$ cat src/rtl/manch_pkg.sv
// -----------------------------------------------------------------------------
// manch_pkg
//   Shared definitions for the Manchester line encoder and decoder.
//   - Default line rate and master clock frequency.
//   - Derivation of the per-bit cycle counts and the decoder timing windows
//     (FULLBAUD, HALFBAUD, MIN_HALF, LO_LIM, HI_LIM) as functions, so that a
//     module parameterised with another BAUDRATE/CLK_FREQ gets its own values.
//   - Receiver state encoding.
//   - 3-input majority helper used by the optional glitch filter.
// -----------------------------------------------------------------------------
package manch_pkg;

    localparam int unsigned BAUDRATE_DEF = 32'd115200;
    localparam int unsigned CLK_FREQ_DEF = 32'd18_750_000;

    typedef enum logic [1:0] {
        IDLE  = 2'd0,
        START = 2'd1,
        RUN   = 2'd2
    } manch_state_e;

    // Clock cycles per line bit.
    function automatic int unsigned full_baud(input int unsigned clk_freq,
                                              input int unsigned baudrate);
        return clk_freq / baudrate;
    endfunction

    // Clock cycles per half bit.
    function automatic int unsigned half_baud(input int unsigned clk_freq,
                                              input int unsigned baudrate);
        return full_baud(clk_freq, baudrate) / 32'd2;
    endfunction

    // Shortest legal spacing between two line edges (quarter bit).
    function automatic int unsigned min_half(input int unsigned clk_freq,
                                             input int unsigned baudrate);
        return full_baud(clk_freq, baudrate) / 32'd4;
    endfunction

    // Earliest position of a mid-bit edge relative to the previous one.
    function automatic int unsigned lo_lim(input int unsigned clk_freq,
                                           input int unsigned baudrate);
        return (32'd3 * full_baud(clk_freq, baudrate)) / 32'd4;
    endfunction

    // Latest position of a mid-bit edge relative to the previous one.
    function automatic int unsigned hi_lim(input int unsigned clk_freq,
                                           input int unsigned baudrate);
        return (32'd5 * full_baud(clk_freq, baudrate)) / 32'd4;
    endfunction

    // Majority vote of three samples.
    function automatic logic maj3(input logic [2:0] v);
        return (v[0] & v[1]) | (v[1] & v[2]) | (v[0] & v[2]);
    endfunction

endpackage

$ cat src/rtl/manch_rx_sync.sv
// -----------------------------------------------------------------------------
// manch_rx_sync
//   Brings the asynchronous Manchester line into the mclkin domain and
//   produces one-cycle rise/fall strobes of the cleaned line level.
//   Optional build macro: MANCH_DEC_GLITCH_FILTER_EN adds a 3-sample majority
//   filter after the synchroniser (pulses of one cycle are dropped, two cycles
//   of extra latency).
// Ports
//   mclkin     in   clock
//   rst        in   asynchronous active-high reset (all flops to 0, line idles low)
//   rx_manch   in   raw Manchester line
//   line_rise  out  one-cycle strobe: cleaned line went 0->1
//   line_fall  out  one-cycle strobe: cleaned line went 1->0
// -----------------------------------------------------------------------------
module manch_rx_sync
    import manch_pkg::*;
(
    input  logic mclkin,
    input  logic rst,
    input  logic rx_manch,
    output logic line_rise,
    output logic line_fall
);

    logic sync1_r;
    logic sync2_r;
    logic clean_s;
    logic prev_r;

    // Two-flop synchroniser for the asynchronous line.
    always_ff @(posedge mclkin or posedge rst) begin
        if (rst) begin
            sync1_r <= 1'b0;
            sync2_r <= 1'b0;
        end else begin
            sync1_r <= rx_manch;
            sync2_r <= sync1_r;
        end
    end

`ifdef MANCH_DEC_GLITCH_FILTER_EN
    logic [1:0] smp_r;
    logic       filt_r;

    // Majority over the current and two previous synchronised samples; a
    // single-cycle pulse never occupies two of the three taps.
    always_ff @(posedge mclkin or posedge rst) begin
        if (rst) begin
            smp_r  <= 2'b00;
            filt_r <= 1'b0;
        end else begin
            smp_r  <= {smp_r[0], sync2_r};
            filt_r <= maj3({smp_r, sync2_r});
        end
    end

    assign clean_s = filt_r;
`else
    assign clean_s = sync2_r;
`endif

    // Delayed copy of the cleaned level for edge detection.
    always_ff @(posedge mclkin or posedge rst) begin
        if (rst) begin
            prev_r <= 1'b0;
        end else begin
            prev_r <= clean_s;
        end
    end

    assign line_rise = clean_s & ~prev_r;
    assign line_fall = ~clean_s & prev_r;

endmodule

$ cat src/rtl/manch_decoding.sv
// -----------------------------------------------------------------------------
// manch_decoding
//   Manchester receiver. Locks on the start bit (always 0) of each frame and
//   emits one decoded bit per mid-bit transition as a held UART-style level.
//   Build option: MANCH_DEC_GLITCH_FILTER_EN enables the input majority filter
//   (rx_valid latency 5 cycles instead of 3).
// Parameters
//   BAUDRATE   line bit rate
//   CLK_FREQ   mclkin frequency
// Ports
//   mclkin     in   clock
//   rst        in   asynchronous active-high reset
//   rx_manch   in   Manchester line, asynchronous to mclkin
//   rx         out  decoded bit level, held; 1 when no frame is active
//   rx_valid   out  one-cycle pulse: rx carries a new bit
//   rx_err     out  one-cycle pulse: timing violation, frame aborted
//   rx_active  out  high while a frame is being decoded
// -----------------------------------------------------------------------------
module manch_decoding
    import manch_pkg::*;
#(
    parameter int unsigned BAUDRATE = BAUDRATE_DEF,
    parameter int unsigned CLK_FREQ = CLK_FREQ_DEF
) (
    input  logic mclkin,
    input  logic rst,
    input  logic rx_manch,
    output logic rx,
    output logic rx_valid,
    output logic rx_err,
    output logic rx_active
);

    localparam logic [15:0] MIN_HALF = 16'(min_half(CLK_FREQ, BAUDRATE));
    localparam logic [15:0] LO_LIM   = 16'(lo_lim(CLK_FREQ, BAUDRATE));
    localparam logic [15:0] HI_LIM   = 16'(hi_lim(CLK_FREQ, BAUDRATE));

    logic         line_rise_s;
    logic         line_fall_s;
    logic         edge_s;

    manch_state_e state_r;
    manch_state_e state_s;
    logic [15:0]  cnt_r;
    logic [15:0]  cnt_s;
    logic [15:0]  cnt_inc_s;
    logic         bnd_seen_r;
    logic         bnd_seen_s;
    logic         rx_s;
    logic         valid_s;
    logic         err_s;
    logic         active_s;

    manch_rx_sync u_sync (
        .mclkin    (mclkin),
        .rst       (rst),
        .rx_manch  (rx_manch),
        .line_rise (line_rise_s),
        .line_fall (line_fall_s)
    );

    assign edge_s    = line_rise_s | line_fall_s;
    assign cnt_inc_s = (cnt_r == 16'hFFFF) ? cnt_r : (cnt_r + 16'd1);

    // Next-state and output decode. All window compares use the count held
    // in the register, i.e. the value before this cycle's increment.
    always_comb begin
        state_s    = state_r;
        cnt_s      = cnt_inc_s;
        bnd_seen_s = bnd_seen_r;
        rx_s       = rx;
        valid_s    = 1'b0;
        err_s      = 1'b0;
        active_s   = rx_active;

        case (state_r)
            IDLE: begin
                cnt_s      = 16'd0;
                bnd_seen_s = 1'b0;
                rx_s       = 1'b1;
                active_s   = 1'b0;
                if (line_fall_s) begin
                    // Line was already high: this fall is the start-bit mid-bit.
                    rx_s     = 1'b0;
                    valid_s  = 1'b1;
                    active_s = 1'b1;
                    state_s  = RUN;
                end else if (line_rise_s) begin
                    // Leading edge of the start bit's high first half.
                    state_s = START;
                end else begin
                    state_s = IDLE;
                end
            end

            START: begin
                if (line_fall_s && (cnt_r >= MIN_HALF) && (cnt_r <= LO_LIM)) begin
                    rx_s     = 1'b0;
                    valid_s  = 1'b1;
                    active_s = 1'b1;
                    cnt_s    = 16'd0;
                    state_s  = RUN;
                end else if (line_fall_s || (cnt_r > LO_LIM)) begin
                    err_s    = 1'b1;
                    rx_s     = 1'b1;
                    active_s = 1'b0;
                    cnt_s    = 16'd0;
                    state_s  = IDLE;
                end else begin
                    state_s = START;
                end
            end

            RUN: begin
                if (cnt_r > HI_LIM) begin
                    // No mid-bit within the window: the frame has ended.
                    rx_s       = 1'b1;
                    active_s   = 1'b0;
                    cnt_s      = 16'd0;
                    bnd_seen_s = 1'b0;
                    state_s    = IDLE;
                end else if (edge_s && (cnt_r >= LO_LIM)) begin
                    // Mid-bit edge: the new line level is the bit value.
                    rx_s       = line_rise_s;
                    valid_s    = 1'b1;
                    cnt_s      = 16'd0;
                    bnd_seen_s = 1'b0;
                    state_s    = RUN;
                end else if (edge_s && (cnt_r >= MIN_HALF) && !bnd_seen_r) begin
                    // First bit-boundary edge since the last mid-bit.
                    bnd_seen_s = 1'b1;
                    state_s    = RUN;
                end else if (edge_s) begin
                    // Too close to the anchor, or a second boundary edge.
                    err_s      = 1'b1;
                    rx_s       = 1'b1;
                    active_s   = 1'b0;
                    cnt_s      = 16'd0;
                    bnd_seen_s = 1'b0;
                    state_s    = IDLE;
                end else begin
                    state_s = RUN;
                end
            end

            default: begin
                rx_s       = 1'b1;
                active_s   = 1'b0;
                cnt_s      = 16'd0;
                bnd_seen_s = 1'b0;
                state_s    = IDLE;
            end
        endcase
    end

    // State, counter and registered outputs.
    always_ff @(posedge mclkin or posedge rst) begin
        if (rst) begin
            state_r    <= IDLE;
            cnt_r      <= 16'd0;
            bnd_seen_r <= 1'b0;
            rx         <= 1'b1;
            rx_valid   <= 1'b0;
            rx_err     <= 1'b0;
            rx_active  <= 1'b0;
        end else begin
            state_r    <= state_s;
            cnt_r      <= cnt_s;
            bnd_seen_r <= bnd_seen_s;
            rx         <= rx_s;
            rx_valid   <= valid_s;
            rx_err     <= err_s;
            rx_active  <= active_s;
        end
    end

endmodule
$ cat config.mk
export PLATFORM = asap7
export DESIGN_NAME = manch_decoding
export DESIGN_NICKNAME = d
export VERILOG_FILES = /design/src/rtl/manch_pkg.sv /design/src/rtl/manch_rx_sync.sv /design/src/rtl/manch_decoding.sv
export SDC_FILE = /design/constraint.sdc
export NUM_CORES = 1
export LEC_CHECK = 0
export ABC_AREA = 1
export BUFFER_PORTS_ARGS = -buffer_cell BUFx2_ASAP7_75t_R
export CELL_PAD_IN_SITES_DETAIL_PLACEMENT = 1
export CELL_PAD_IN_SITES_GLOBAL_PLACEMENT = 1
export CORE_MARGIN = 2
export CORE_UTILIZATION = 33
export CORNER = WC
export DETAILED_ROUTE_END_ITERATION = 6
export GPL_TIMING_DRIVEN = 0
export PLACE_DENSITY_LB_ADDON = 0.1
export SYNTH_ARGS = -nofsm -noshare
export SYNTH_HDL_FRONTEND = slang
export SYNTH_SLANG_ARGS = --single-unit
$ cat constraint.sdc
# times in ps, capacitances in fF
create_clock -name mclkin -period 520 [get_ports mclkin]
set_clock_uncertainty 10 [all_clocks]
set_input_delay 0 -clock mclkin [delete_from_list [all_inputs] [get_ports mclkin]]
set_output_delay 0 -clock mclkin [all_outputs]
set_load 1 [all_outputs]
==> results of run 1 <==
==> per-stage QoR <==
step                      setup WS, ps  util [%]
after global placement            50.8      40.9
final                             46.3      42.5
after floorplan                   85.4         -
after global routing              24.7      42.5
after CTS                         40.7      42.5
after detailed placement          50.0      40.9
==> cells by family after synthesis <==
family / count (synthesis) / share of synthesized area [%]
flip-flops: 18 / 40.4
AND/OR/NAND/NOR: 49 / 31.3
buffers and inverters: 21 / 6.39
XOR/XNOR: 6 / 5.70
AO/OA/AOI/OAI: 24 / 16.0
other: 1 / 0.259
==> worst min path at each step <==
| stage | startpoint | endpoint | slack (ps) | cells after the start |
|---|---|---|---|---|
| 2_1_floorplan | rx_manch | u_sync.sync1_r | -29 | 0 |
| 3_3_place_gp | rx_manch | u_sync.sync1_r | -3 | 1 |
| 3_5_place_dp | rx_manch | u_sync.sync1_r | -3 | 1 |
| 4_1_cts | rst | u_sync.sync1_r | 4 | 3 |
| 5_1_grt | rst | u_sync.sync1_r | 10 | 3 |
| 6_report | rst | u_sync.sync1_r | 4 | 3 |
==> area by class of cell <==
| class | count | area [µm²] | share of cell area, % |
|---|---|---|---|
| Multi-Input combinational cell | 79 | 8.94 | 44.1 |
| Sequential cell | 18 | 6.82 | 33.6 |
| Tap cell | 50 | 1.46 | 7.19 |
| Inverter | 20 | 0.933 | 4.60 |
| Timing Repair Buffer | 11 | 0.802 | 3.95 |
| Tie cell | 18 | 0.787 | 3.88 |
| Clock buffer | 4 | 0.394 | 1.94 |
| Buffer | 1 | 0.146 | 0.719 |
==> per-layer routing <==
metal  share of wire, %  vias up
M1                    -      414
M2                   43      577
M3                   50       13
M7                    0        -
M4                  5.5        2
M6                    0        0
M5                 0.74        0
==> state kept, by name, summed over array words and instances, names as in the netlist <==
signal          count
u_sync.sync1_r      1
rx_err              1
cnt_r               8
rx_active           1
bnd_seen_r          1
rx_valid            1
u_sync.clean_s      1
u_sync.prev_r       1
rx                  1
state_r             2
==> power groups by stage <==
| stage | Sequential (W) | Clock [W] | Combinational (W) |
|---|---|---|---|
| 6_report | 0.0000323 | 0.0000204 | 0.0000320 |
| 4_1_cts | 0.0000324 | 0.0000208 | 0.0000324 |
| 3_5_place_dp | 0.0000332 | 0 | 0.0000318 |
| 5_1_grt | 0.0000327 | 0.0000216 | 0.0000342 |
| 2_1_floorplan | 0.0000326 | 0 | 0.0000265 |
| 3_3_place_gp | 0.0000330 | 0 | 0.0000315 |
==> synth_stat cells <==
library cell	count	area, µm²
NAND2x1	17	1.49
OAI21x1	7	0.816
OR3x1	3	0.262
XNOR2x2	2	0.321
AOI22x1	1	0.146
NOR2x1	9	0.787
AND3x1	1	0.0875
NAND3x2	1	0.292
NAND2x2	3	0.437
NOR2x2	3	0.437
OR3x2	1	0.102
AND2x4	7	1.02
AOI21x1	9	1.05
OR2x2	1	0.0875
INVx2	2	0.117
AO21x1	5	0.437
INVx3	1	0.0729
TIEHIx1	1	0.0437
OA21x2	1	0.102
XOR2x2	4	0.642
DFFASRHQNx1	18	6.82
AND2x2	2	0.175
AND4x1	1	0.102
OAI22x1	1	0.146
INVx1	17	0.744
BUFx6f	1	0.146
==> timing repair <==
| item | 4_1_cts | 5_1_grt |
|---|---|---|
| endpoints found under the setup margin | 0 | 0 |
| gates resized for setup | 0 | 0 |
| hold buffers | 5 | 0 |
| hold endpoints to repair | 18 | 0 |
==> critical path, cell delays in order (launching register included) <==
cell         delay (ps)
DFFASRHQNx1         141
INVx3                31
NOR2x2               22
NAND2x2              26
OAI21x1              34
AOI21x1              57
NAND2x2              35
NAND2x2              49
AND2x4               40
==> flow_metrics.tcl, run 1 <==
set metrics [dict create \
    outcome "completed" \
    drtIter0Drc 20 \
    cts_tree "built" \
    critical_path_class "reg2reg" \
    syn_area_um2 16.9 \
    rsz0062_at_grt "false" \
    r2r-start "cnt_r[7]" \
    diodes 0 \
    fp-row-count 25 \
    grt_usage_pct 2.95 \
    placedCellCount 192 \
    fin_crit_ps 474 \
    ys_ff_latch 18 \
    power_density_mw_per_mm2 4170 \
    io_buffers 6 \
    grt_overflow 0 \
    syn_inst 119 \
    ys.warnings.count 1 \
    drive_gt1_share_pct 29.1 \
    area_growth_pct 20.1 \
    postCtsSetupRepairBufs 0 \
    worst_slew_pin_slew_ps 250 \
    comb_power_share_pct 37.8 \
    crit_required_ps 554 \
    rr_worst_depth 8 \
    netSwitchingPower_w 0.0000338 \
    post-route-period-util_pct 91.1 \
    cts_buffers 3 \
    grt_pass1_wl_um 474 \
    drv_cap 0 \
    top_usage_layer "M2" \
    fill_cells 325 \
    power.internal_w 0.0000507 \
    drt_first_pass_iters 2 \
    die-width_um 11.2 \
    slew_violations 0 \
    ys_seq_area_share_pct 40.4 \
    wl_m2_um 117 \
    ios 7 \
    power.leakage_nw 206 \
    cp-end-kind "flop" \
    seqPwrFrac_pct 38.2 \
    hpwl_um 213 \
    drc_errors 0 \
    cp-start-kind "flop" \
    startpoint "cnt_r[7]" \
    swShare_pct 39.9 \
    core_um2 47.7 \
    setup_violations 0 \
    clockPowerShare_pct 24.1 \
    ant_nets 0 \
    finalInstanceArea_um2 20.3 \
    use_m3_pct 6.11 \
    final-hold-violation-count 0 \
    die_height_um 11.2 \
    worst_skew_pair.late_latency_ps 68 \
    slew-limit-headroom_pct 21.9 \
    fmax_ghz 2.11 \
    endpoint "cnt_r[5]" \
    arrival_ps 508 \
    placed_area_um2 19.5 \
    start_util_pct 35.4 \
    avgRoutedWirePerCell_um 1.35 \
    wirelength_um 272 \
    wl_m3_um 137 \
    layout.nets 155 \
    ir_drop_uv 916 \
    avgSynthCellArea_um2 0.142 \
    most-common-layout-cells "18 x DFFASRHQNx1, 18 x TIEHIx1, 17 x INVx1, 17 x NAND2x1, 14 x BUFx2" \
    h-tree-depth 1 \
    fin_cells 201 \
    cts.path.max_buffers 2 \
    vias 1006 \
    finalSetupTns_ps 0 \
    cp_max_fo 7 \
    grt_pass1_vias 1021 \
    vias_per_cell 5.00 \
    cts_sinks 18 \
    grt_use_m4_pct 1.36 \
    r2r-end "cnt_r[5]" \
    power.total_w 0.0000847 \
    use_m2_pct 6.16 \
    rrSetupSlack_ps 46 \
    synth_cell_types 26 \
    grt_max_degree 19 \
    place_congestion 0.509 \
    clk_pin_slew_worst_paths_ps 52 \
    hold_class "in2async" \
    hold_ws_ps 4.24 \
    clockRootBuffer "BUFx2" \
    die_area_um2 124 \
    wl_m4_um 15 \
]
Note: power is estimated with default switching activity, not from simulation.
==> inputs of run 2 (changes only) <==
- CELL_PAD_IN_SITES_DETAIL_PLACEMENT: 1 -> 0
==> run 2 against run 1 <==
Net effect: register-to-register slack about the same; total power down 0.68%; maximum frequency about the same; first-iteration DRC count up 10%; die area unchanged; cell area unchanged; clock power about the same; sequential cell count unchanged; global-route usage down 0.18 points; via count down 0.70%; combinational power about the same; clock-buffer cell count unchanged; largest cell class unchanged; largest power group unchanged.
==> flow_metrics.tcl, run 2 (same netlist as run 1, synthesis figures left out) <==
set metrics [dict create \
    outcome "completed" \
    core_um2 47.7 \
    startpoint "cnt_r[7]" \
    grt_pass1_wl_um 442 \
    ant_nets 0 \
    fin_cells 201 \
    cts_sinks 18 \
    slew-limit-headroom_pct 21.5 \
    most-common-layout-cells "18 x DFFASRHQNx1, 18 x TIEHIx1, 17 x INVx1, 17 x NAND2x1, 14 x BUFx2" \
    power_density_mw_per_mm2 4150 \
    fp-row-count 25 \
    largest_register "cnt_r" \
    ir_drop_uv 902 \
    crit_required_ps 554 \
    top_layer_used "M5" \
    clk_pin_slew_worst_paths_ps 52 \
    avgRoutedWirePerCell_um 1.29 \
    finalInstanceArea_um2 20.3 \
    grt_pass1_vias 998 \
    drive_gt1_share_pct 29.1 \
    cp_common_cell "NAND2x2" \
    die_area_um2 124 \
    clockRootBuffer "BUFx2" \
    grt_max_degree 19 \
    wl_m3_um 124 \
    vias 999 \
    largest_register_ffs 8 \
    setup_violations 0 \
    h-tree-depth 1 \
    drt_first_pass_iters 3 \
    cts.path.max_buffers 2 \
    die_height_um 11.2 \
    cts_tree "built" \
    drc_errors 0 \
    cp_max_fo 7 \
    rrSetupSlack_ps 47 \
    die-width_um 11.2 \
    fin_crit_ps 473 \
    io_buffers 6 \
    cp-start-kind "flop" \
    path_cells "INVx3 > NOR2x2 > NAND2x2 > OAI21x1 > AOI21x1 > NAND2x2 > NAND2x2 > AND2x4" \
    worst_slew_pin_slew_ps 251 \
    post-route-period-util_pct 91.0 \
    r2r-start "cnt_r[7]" \
    critical_path_class "reg2reg" \
    cp-end-kind "flop" \
    wl_m2_um 112 \
    final-hold-violation-count 0 \
    wl_m4_um 18 \
    layout.nets 155 \
    finalSetupTns_ps 0 \
    vias_per_cell 4.97 \
    cts_buffers 3 \
    grt_overflow 0 \
    rsz0062_at_grt "false" \
    hold_class "in2async" \
    drv_cap 0 \
    place_congestion 0.509 \
    ios 7 \
    slew_violations 0 \
    wirelength_um 259 \
    hpwl_um 206 \
    grt_usage_pct 2.77 \
    arrival_ps 507 \
    top_regs "cnt_r (8), state_r (2)" \
    drtIter0Drc 22 \
    placedCellCount 192 \
    cp_slowest_cell "DFFASRHQNx1" \
    rr_worst_depth 8 \
    start_util_pct 35.4 \
    power.leakage_nw 206 \
    fmax_ghz 2.11 \
    worst_skew_pair.late_latency_ps 68 \
    area_growth_pct 20.1 \
    diodes 0 \
    placed_area_um2 19.5 \
    critical-path-max-stage-delay_ps 141 \
    r2r-end "cnt_r[5]" \
]
==> run 2: cell counts in the layout (fill, tap and decap cells not counted) <==
No cell type changed its count.
==> run 2: per-layer routing <==
metal  vias to the layer above  track usage, %
M1                         413               -
M2                         557            6.16
M3                          24            5.24
M4                           5            1.17
M5                           0           0.900
M6                           0               0
M7                           -               0
==> run 2: cell type report <==
class,instances,area [µm²]
Timing Repair Buffer,11,0.802
Buffer,1,0.146
Fill cell,260,27.5
Inverter,20,0.933
Tap cell,50,1.46
Sequential cell,18,6.82
Multi-Input combinational cell,79,8.94
Clock buffer,4,0.394
Tie cell,18,0.787
==> run 2: report_power, final <==
part           internal, W  switching [W]  total (W)
combinational    0.0000128      0.0000187  0.0000317
clock           0.00000970      0.0000104  0.0000201
sequential       0.0000282     0.00000411  0.0000323
==> run 2: worst max-delay path by stage <==
| stage | endpoint | cells after the start |
|---|---|---|
| 6_report | cnt_r[5] | 8 |
| 4_1_cts | cnt_r[5] | 8 |
| 3_5_place_dp | cnt_r[7] | 8 |
| 5_1_grt | cnt_r[5] | 8 |
| 2_1_floorplan | cnt_r[0] | 8 |
| 3_3_place_gp | cnt_r[6] | 8 |
==> run 2: what timing repair did <==
action                    CTS  global route
setup buffers               0             0
resized for setup           0             0
hold endpoints to repair   18             0
hold buffers                5             0
==> run 2: critical path, delay by kind of cell (launching register included) <==
| kind | cells | cell delay (ps) |
|---|---|---|
| buffers and inverters | 1 | 31 |
| DFF | 1 | 141 |
| AOI/OAI and AO/OA | 2 | 91 |
| and+or+nand+nor | 5 | 172 |
==> run 2: stage by stage <==
| step | setup slack (ps) | util, % | total power [W] | hold WS, ps |
|---|---|---|---|---|
| after floorplan | 85.4 | - | 0.0000591 | -28.9 |
| after global placement | 50.8 | 40.9 | 0.0000645 | -3.12 |
| after detailed placement | 47.6 | 40.9 | 0.0000650 | -2.86 |
| after CTS | 40.6 | 42.5 | 0.0000852 | 3.98 |
| after global routing | 27.0 | 42.5 | 0.0000881 | 8.30 |
| final | 46.8 | 42.5 | 0.0000841 | 4.62 |
